## config.mk

```make
export PLATFORM = asap7
export DESIGN_NAME = reg_write_arbiter_flat
export DESIGN_NICKNAME = d
export VERILOG_FILES = /design/src/rtl/reg_write_arbiter_pkg.sv /design/src/rtl/reg_write_arbiter_if.sv /design/src/rtl/reg_write_arbiter_register.sv /design/src/rtl/reg_write_arbiter.sv /design/src/flat_wrapper.sv
export SDC_FILE = /design/constraint.sdc
export NUM_CORES = 1
export LEC_CHECK = 0
export BUFFER_PORTS_ARGS = -buffer_cell BUFx3_ASAP7_75t_R
export CAP_MARGIN = 5
export CORE_UTILIZATION = 35
export CORNER = TC
export DETAILED_ROUTE_END_ITERATION = 7
export SLEW_MARGIN = 20
export SYNTH_ARGS = -nofsm -noshare
export SYNTH_HDL_FRONTEND = slang
export SYNTH_SLANG_ARGS = --single-unit
```

## constraint.sdc

```tcl
# times in ps, capacitances in fF
create_clock -name clk -period 720 [get_ports clk]
set_input_delay 36 -clock clk [delete_from_list [all_inputs] [get_ports clk]]
set_output_delay 36 -clock clk [all_outputs]
set_load 2 [all_outputs]
```

## src/rtl/reg_write_arbiter_pkg.sv

```systemverilog
// Shared types and the round-robin pick helper for reg_write_arbiter.
// rr_pick works on a fixed maximum width so one function serves any NUM_REQ <= MAX_REQ.
package reg_arb_pkg;

  localparam int unsigned MAX_REQ = 32;
  localparam int unsigned IDX_W   = 5;

  typedef enum logic [1:0] {IDLE, LOAD, ACK} arb_state_t;

  // First request at or after ptr, wrapping at n, skipping masked requesters.
  function automatic logic [IDX_W-1:0] rr_pick(
    input logic [MAX_REQ-1:0] req,
    input logic [IDX_W-1:0]   ptr,
    input logic [MAX_REQ-1:0] mask,
    input logic [IDX_W:0]     n
  );
    logic [IDX_W:0]   idx;
    logic [IDX_W-1:0] pick;
    logic             found;
    pick  = '0;
    found = 1'b0;
    for (int unsigned k = 0; k < MAX_REQ; k++) begin
      idx = {1'b0, ptr} + (IDX_W+1)'(k);
      if (idx >= n) idx = idx - n;
      if (!found && ((IDX_W+1)'(k) < n) && req[idx[IDX_W-1:0]] && !mask[idx[IDX_W-1:0]]) begin
        pick  = idx[IDX_W-1:0];
        found = 1'b1;
      end
    end
    return pick;
  endfunction

endpackage

```

## src/rtl/reg_write_arbiter_if.sv

```systemverilog
// Request/grant/data bundle between the write requesters and reg_write_arbiter.
interface reg_write_arbiter_if #(
  parameter int unsigned NUM_REQ = 4,
  parameter int unsigned WIDTH   = 8
);
  import reg_arb_pkg::*;

  logic [NUM_REQ-1:0]       req;
  logic [NUM_REQ*WIDTH-1:0] wdata;
  logic [NUM_REQ-1:0]       gnt;
  logic                     busy;
  logic [WIDTH-1:0]         q;

  modport master (output req, wdata, input gnt, busy, q);
  modport slave  (input req, wdata, output gnt, busy, q);

endinterface

```

## src/rtl/reg_write_arbiter_register.sv

```systemverilog
// WIDTH-bit load-enabled register with synchronous active-high clear.
module register
  import reg_arb_pkg::*;
#(
  parameter int unsigned WIDTH = 8
) (
  input  logic             i_clk,
  input  logic             i_rst,
  input  logic             i_load,
  input  logic [WIDTH-1:0] i_data,
  output logic [WIDTH-1:0] o_q
);

  logic [WIDTH-1:0] r_q;

  always_ff @(posedge i_clk) begin
    if (i_rst)       r_q <= '0;
    else if (i_load) r_q <= i_data;
  end

  assign o_q = r_q;

endmodule

```

## src/rtl/reg_write_arbiter.sv

```systemverilog
// Round-robin owner of one register's write port: each accepted write is a LOAD
// cycle (data captured) then an ACK cycle (one-hot gnt, q already updated).
module reg_write_arbiter
  import reg_arb_pkg::*;
#(
  parameter int unsigned NUM_REQ = 4,
  parameter int unsigned WIDTH   = 8
) (
  input  logic             clk,
  input  logic             reset,
  reg_write_arbiter_if.slave bus
);

  localparam int unsigned PTR_W = $clog2(NUM_REQ);

  arb_state_t         r_state, w_next_state;
  logic [PTR_W-1:0]   r_rr_ptr, w_next_ptr;
  logic [PTR_W-1:0]   r_winner, w_next_winner;
  logic [PTR_W-1:0]   w_after_winner, w_pick_ptr, w_pick;
  logic [MAX_REQ-1:0] w_req_ext, w_mask;
  logic               w_any;
  logic               w_load;
  logic               w_rst;
  logic [NUM_REQ-1:0] w_gnt;
  logic [WIDTH-1:0]   w_wslice [NUM_REQ];
  logic [WIDTH-1:0]   w_load_data;
  logic [WIDTH-1:0]   w_q;

  assign w_after_winner = (r_winner == PTR_W'(NUM_REQ - 1)) ? '0 : r_winner + 1'b1;

  // In ACK the search starts past the current winner and excludes it, so a lone
  // requester that keeps req high gets a one-cycle gap between writes.
  always_comb begin
    w_req_ext              = '0;
    w_req_ext[NUM_REQ-1:0] = bus.req;
    w_mask                 = '0;
    w_pick_ptr             = r_rr_ptr;
    if (r_state == ACK) begin
      w_mask[r_winner] = 1'b1;
      w_pick_ptr       = w_after_winner;
    end
    w_any  = |(w_req_ext & ~w_mask);
    w_pick = PTR_W'(rr_pick(w_req_ext, IDX_W'(w_pick_ptr), w_mask, (IDX_W+1)'(NUM_REQ)));
  end

  always_ff @(posedge clk) begin
    if (!reset) begin
      r_state  <= IDLE;
      r_rr_ptr <= '0;
      r_winner <= '0;
    end else begin
      r_state  <= w_next_state;
      r_rr_ptr <= w_next_ptr;
      r_winner <= w_next_winner;
    end
  end

  always_comb begin
    w_next_state  = r_state;
    w_next_ptr    = r_rr_ptr;
    w_next_winner = r_winner;
    w_load        = 1'b0;
    w_gnt         = '0;
    case (r_state)
      IDLE: begin
        if (w_any) begin
          w_next_winner = w_pick;
          w_next_state  = LOAD;
        end
      end
      LOAD: begin
        w_load       = 1'b1;
        w_next_state = ACK;
      end
      ACK: begin
        w_gnt[r_winner] = 1'b1;
        w_next_ptr      = w_after_winner;
        if (w_any) begin
          w_next_winner = w_pick;
          w_next_state  = LOAD;
        end else begin
          w_next_state = IDLE;
        end
      end
      default: w_next_state = IDLE;
    endcase
  end

  // Data is taken from the winner's slice during LOAD, not at arbitration time.
  always_comb begin
    for (int unsigned i = 0; i < NUM_REQ; i++) begin
      w_wslice[i] = bus.wdata[i*WIDTH +: WIDTH];
    end
  end

  assign w_load_data = w_wslice[r_winner];
  assign w_rst       = ~reset;

  register #(.WIDTH(WIDTH)) u_register (
    .i_clk  (clk),
    .i_rst  (w_rst),
    .i_load (w_load),
    .i_data (w_load_data),
    .o_q    (w_q)
  );

  assign bus.gnt  = w_gnt;
  assign bus.busy = (r_state != IDLE);
  assign bus.q    = w_q;

endmodule
```

## src/flat_wrapper.sv

```systemverilog
// flat-port wrapper written by rule: the top's interface ports become plain ports
module reg_write_arbiter_flat import reg_arb_pkg::*;
#(
  parameter int unsigned NUM_REQ = 4,
  parameter int unsigned WIDTH   = 8
)
  (clk, reset, bus_req, bus_wdata, bus_gnt, bus_busy, bus_q);
  reg_write_arbiter_if #(.NUM_REQ(NUM_REQ), .WIDTH(WIDTH)) bus_i ();
  input  logic clk;
  input  logic reset;
  input wire logic [$bits(bus_i.req)-1:0] bus_req;
  input wire logic [$bits(bus_i.wdata)-1:0] bus_wdata;
  output wire logic [$bits(bus_i.gnt)-1:0] bus_gnt;
  output wire logic [$bits(bus_i.busy)-1:0] bus_busy;
  output wire logic [$bits(bus_i.q)-1:0] bus_q;
  assign bus_i.req = bus_req;
  assign bus_i.wdata = bus_wdata;
  assign bus_gnt = bus_i.gnt;
  assign bus_busy = bus_i.busy;
  assign bus_q = bus_i.q;
  reg_write_arbiter #(.NUM_REQ(NUM_REQ), .WIDTH(WIDTH)) u_core (.clk(clk), .reset(reset), .bus(bus_i));
endmodule
```

Word-level counts from Yosys, hierarchy flattened
Cells that the tools add are included.
- register bits after elaboration: 14
- bits of input ports: 38
- $add $sub $neg: 8
- magnitude comparators: 12
- equality and inequality tests: 4
- mux-type cells: 42
- bitwise gates (word level): 3
- reduce and logical (&&, ||, !) cells: 21
- operators with widths (operator ; number):
    $bmux W1 S5 ; 8
    $and A4 B32 Y32 ; 1
    $not A4 Y32 ; 1
    $reduce_or A32 Y1 ; 1
    $lt A5 B6 Y1 const B ; 4
    $mux W5 ; 4
    $ge A6 B3 Y1 const B ; 3
    $bmux W8 S2 ; 1
    $mux W8 ; 2
    $mux W1 ; 15
    $mux W2 ; 7
    $sub A5 B3 Y5 const B ; 2
    $logic_and A1 B1 Y1 ; 9
    $mux W4 ; 2
    $logic_not A1 Y1 ; 7
    $add A2 B2 Y3 const B ; 2
    $lt A2 B6 Y1 const B ; 1
    $pmux W2 S3 ; 1
    $demux W1 S2 ; 2
    $eq A2 B2 Y1 const B ; 2
    $sub A2 B3 Y4 const B ; 1
    $sub A3 B3 Y4 const B ; 1
    $add A2 B1 Y3 const B ; 1
    $ge A2 B3 Y1 const B ; 1
    11 further kinds ; 11

Longest topological paths before layout
- depth in word-level cells: 22
- mapped depth: 8
- depth with buffers taken out: 7

Cells and area by module
A second synthesis with hierarchy kept.
- cells, all modules: 188
- area total of the unflattened synthesis: 20.266 µm²
- by module, submodules not included (module ; instances ; cells an instance ; area each (µm²) ; sequential area each (µm²)):
    reg_write_arbiter ; 1 ; 146 ; 14.857 ; 1.750
    register ; 1 ; 42 ; 5.409 ; 2.333

Worst setup path after synthesis
OpenSTA, ideal clock, no wires.
- path kind: reg2reg
- start: register u_core.r_winner[0]
- end: register u_core.r_winner[0]
- arrival time: 287.9 ps
- slack: 425.3 ps
- stages on the path, launching flop included: 8
- path buffers: 0
- cells stage by stage: DFFHQNx1 > XNOR2x1 > AND3x2 > AOI21x1 > AO221x1 > OA211x2 > OA31x2 > OA211x2
- cells in the longest elaborated chain, start to end: 22
- elaborated cells between the ends (all ways): 66
- RTL lines (item ; RTL line ; RTL):
    from (decl) ; reg_write_arbiter.sv:18 ; logic [PTR_W-1:0] r_winner, w_next_winner;
    from (signal assigned) ; reg_write_arbiter.sv:54 ; r_winner <= w_next_winner;
    branches (longest 22 deep; another with $ge A6 B3 Y1) ; -- ;
Several ways; the timed one is not identified. The select of a mux whose other input is x is not followed.
A chain may end at the register's enable or synchronous reset.

Worst setup path after layout
- start: register u_core.r_winner[1]
- end: register u_core.r_winner[1]
The elaborated chain is that of the path after synthesis.

==> summary.md <==
| Metric | Value |
|---|---|
| Crit path kind | `flip-flop to flip-flop` |
| Clk buf depth | `2` |
| Outcome | `finished clean` |
| Hold Path Class | `input port to flip-flop` |
| # H-tree levels | `1` |
| Cells after synthesis | `177` |
| DP Worst Slack | `328 ps` |
| CTS tree | `done` |
| Non-filler instance count after layout | `271` |
| Data required, critical path | `752 ps` |
| Min cycle time layout | `386 ps` |
| Drt first pass iters | `2` |
| Syn_nets | `215` |
| Clk sinks | `14` |
| CTS Root Cell | `BUFx2` |
| GRT overflow | `0` |
| Final setup viols | `0` |
| MaxCap Viol Count | `0` |
| Final Hold Viols | `0` |
| Avg Inst Size Synth | `0.107 µm²` |
| Worst skew pair latency | `41 ps` |
| Die height | `9.35 µm` |
| Worst-margin pin slew | `149 ps` |
| Final #Nets | `259` |
| Setup bufs post-CTS | `0` |
| DP HPWL | `349 µm` |
| Antenna diode instance count | `0` |
| DRC viols | `0` |
| Total track usage | `6.16%` |
| Hold Buf Count CTS | `0` |
| Critical Path AT | `418 ps` |
| Startpoint Class | `flip-flop` |
| Register area share after synthesis | `21.6%` |
| Lkg Pwr | `0.0214 µW` |
| Layout cell share with drive strength beyond 1 | `52.5%` |
| Distinct cells, synth | `26` |
| Fmax | `2590 MHz` |
| Die width | `9.35 µm` |
| Std cell rows | `26` |
| Per-cell routed wire length | `1.61 µm` |
| DIE AREA | `87.5 µm²` |
| Clk_skew | `1.93 ps` |
| Reg clk slew, reported paths | `24 ps` |
| RSZ-0062 raised after global routing | `false` |
| Vias in the first global route | `1678` |
| Setup ws final | `334 ps` |
| Critical Path Sink Type | `flip-flop` |
| Post-Route WL | `437 µm` |
| Rel. slew slack | `53.4%` |
| Synth warnings | `1` |
| Layout area overhead | `27.6%` |
| Vias | `1687` |
| Overall power | `94.3 µW` |
| Post-route antenna net violation count | `0` |
| Power Density | `3910 nW/µm²` |
| I/O Buffers | `50` |
| GP Congestion | `0.495` |
| CORE AREA | `51.2 µm²` |
| Final Slew Violations | `0` |
| Final period utilization | `53.6%` |
| Starting Density | `37.0%` |
| Min Hold Slack | `20.6 ps` |
| CTS resizes | `0` |
| Cell count after placement | `268` |
| DR iter-0 viols | `15` |
| Crit-path max FO | `23` |
| Largest net degree at the start of global routing | `24` |
| VDD IR max | `0.622 mV` |
| Reg2reg setup slack | `334 ps` |
| Synth Register Bits | `14` |
| CTS Buf Count | `3` |
| DR vias/cell | `6.23` |
| TNS Setup | `0 ps` |
| Post-Syn Area | `18.9 µm²` |
| First-pass GRT wire length | `715 µm` |
| IO Count | `51` |
-- metal layers --
| layer | vias to the layer above | wire length [µm] | GRT usage, % |
|---|---|---|---|
| M7 | - | 0 | 0 |
| M6 | 0 | 0 | 0 |
| M5 | 0 | 36 | 3.92 |
| M4 | 35 | 38 | 1.64 |
| M3 | 107 | 179 | 10.4 |
| M2 | 840 | 183 | 14.4 |
| M1 | 705 | - | - |
-- flip-flops by register name, indices dropped and copies added (netlist names) --
| register | flops |
|---|---|
| u_core.r_state | 2 |
| u_core.u_register.o_q | 8 |
| u_core.r_rr_ptr | 2 |
| u_core.r_winner | 2 |
-- layout make-up --
cell class,instances,area (µm²)
repair buffers,50,4.37
multi-input cells,133,13.1
well taps,52,1.52
fillers,300,27.0
inverters,19,0.889
clock buffers,3,0.219
flip-flops and latches,14,4.08
-- report_power, final --
part / total, µW / switching (µW) / internal (µW)
registers: 32.8 / 5.43 / 27.4
logic: 50.2 / 20.2 / 30.0
clock network: 11.2 / 6.92 / 4.33
-- cells in the final DEF, fill, tap and decap left out --
cell	synthesis	routed
BUFx2	9	3
NAND2x1	7	7
AND3x2	1	1
AND2x2	22	22
OR3x1	8	8
AOI21x1	1	1
OA31x2	1	1
AOI22x1	1	1
XNOR2x1	1	1
AND3x1	6	6
OA22x2	1	1
NAND2x2	1	1
OA211x2	13	13
DFFHQNx1	14	14
NOR2x1	2	2
INVx1	18	18
OAI22x1	2	2
AO21x1	32	32
BUFx3	1	50
OA21x2	11	11
OR2x2	10	10
AO221x1	2	2
AND4x1	10	10
INVx5	1	1
XNOR2x2	1	1
-- cells in the mapped netlist (all sizes together) --
cell | instances | area, µm²
OR2 | 10 | 0.875
BUF | 11 | 0.889
OAI22 | 2 | 0.292
OA21 | 11 | 1.12
AOI21 | 1 | 0.117
DFFHQN | 14 | 4.08
AO21 | 32 | 2.80
OA211 | 13 | 1.52
NOR2 | 2 | 0.175
NAND2 | 8 | 0.758
AND4 | 10 | 1.02
AND3 | 7 | 0.627
XNOR2 | 2 | 0.335
AO221 | 2 | 0.292
OA22 | 1 | 0.146
OR3 | 8 | 0.700
INV | 19 | 0.889
AOI22 | 1 | 0.146
AND2 | 22 | 1.92
OA31 | 1 | 0.219
-- through the flow --
stage / area, µm² / util, %
floorplan: 18.9 / -
global placement: 23.9 / 46.8
detailed placement: 23.9 / 46.8
CTS: 24.1 / 47.2
global route: 24.1 / 47.2
finish: 24.1 / 47.2
-- logic make-up after synthesis --
family                    count (synthesis)  synth area share (%)
AOI/OAI and AO/OA                        64                  35.1
xor gates and xnor gates                  2                  1.77
buffers and inverters                    30                  9.40
DFF                                      14                  21.6
and+or+nand+nor                          67                  32.1
-- path summary, 6_finish.rpt --
| path | startpoint | to | depth (start not counted) |
|---|---|---|---|
| setup / recovery | u_core.r_winner[1]$_SDFFE_PN0P_ | u_core.r_winner[1]$_SDFFE_PN0P_ | 7 |
| hold / removal | reset | u_core.r_rr_ptr[0]$_SDFF_PN0_ | 2 |
| setup reg to reg | u_core.r_winner[1]$_SDFFE_PN0P_ | u_core.r_winner[1]$_SDFFE_PN0P_ | 7 |
| hold reg to reg | u_core.u_register.o_q[0]$_SDFFE_PN0P_ | u_core.u_register.o_q[0]$_SDFFE_PN0P_ | 3 |
-- critical path: stages, from the launching register on --
cell and delay (ps):
DFFHQNx1 117, INVx1 94, OR3x1 46, AO21x1 24
AOI22x1 30, AO21x1 23, OR3x1 16, OA211x2 25
No activity file was read; power rests on OpenSTA's default activity.
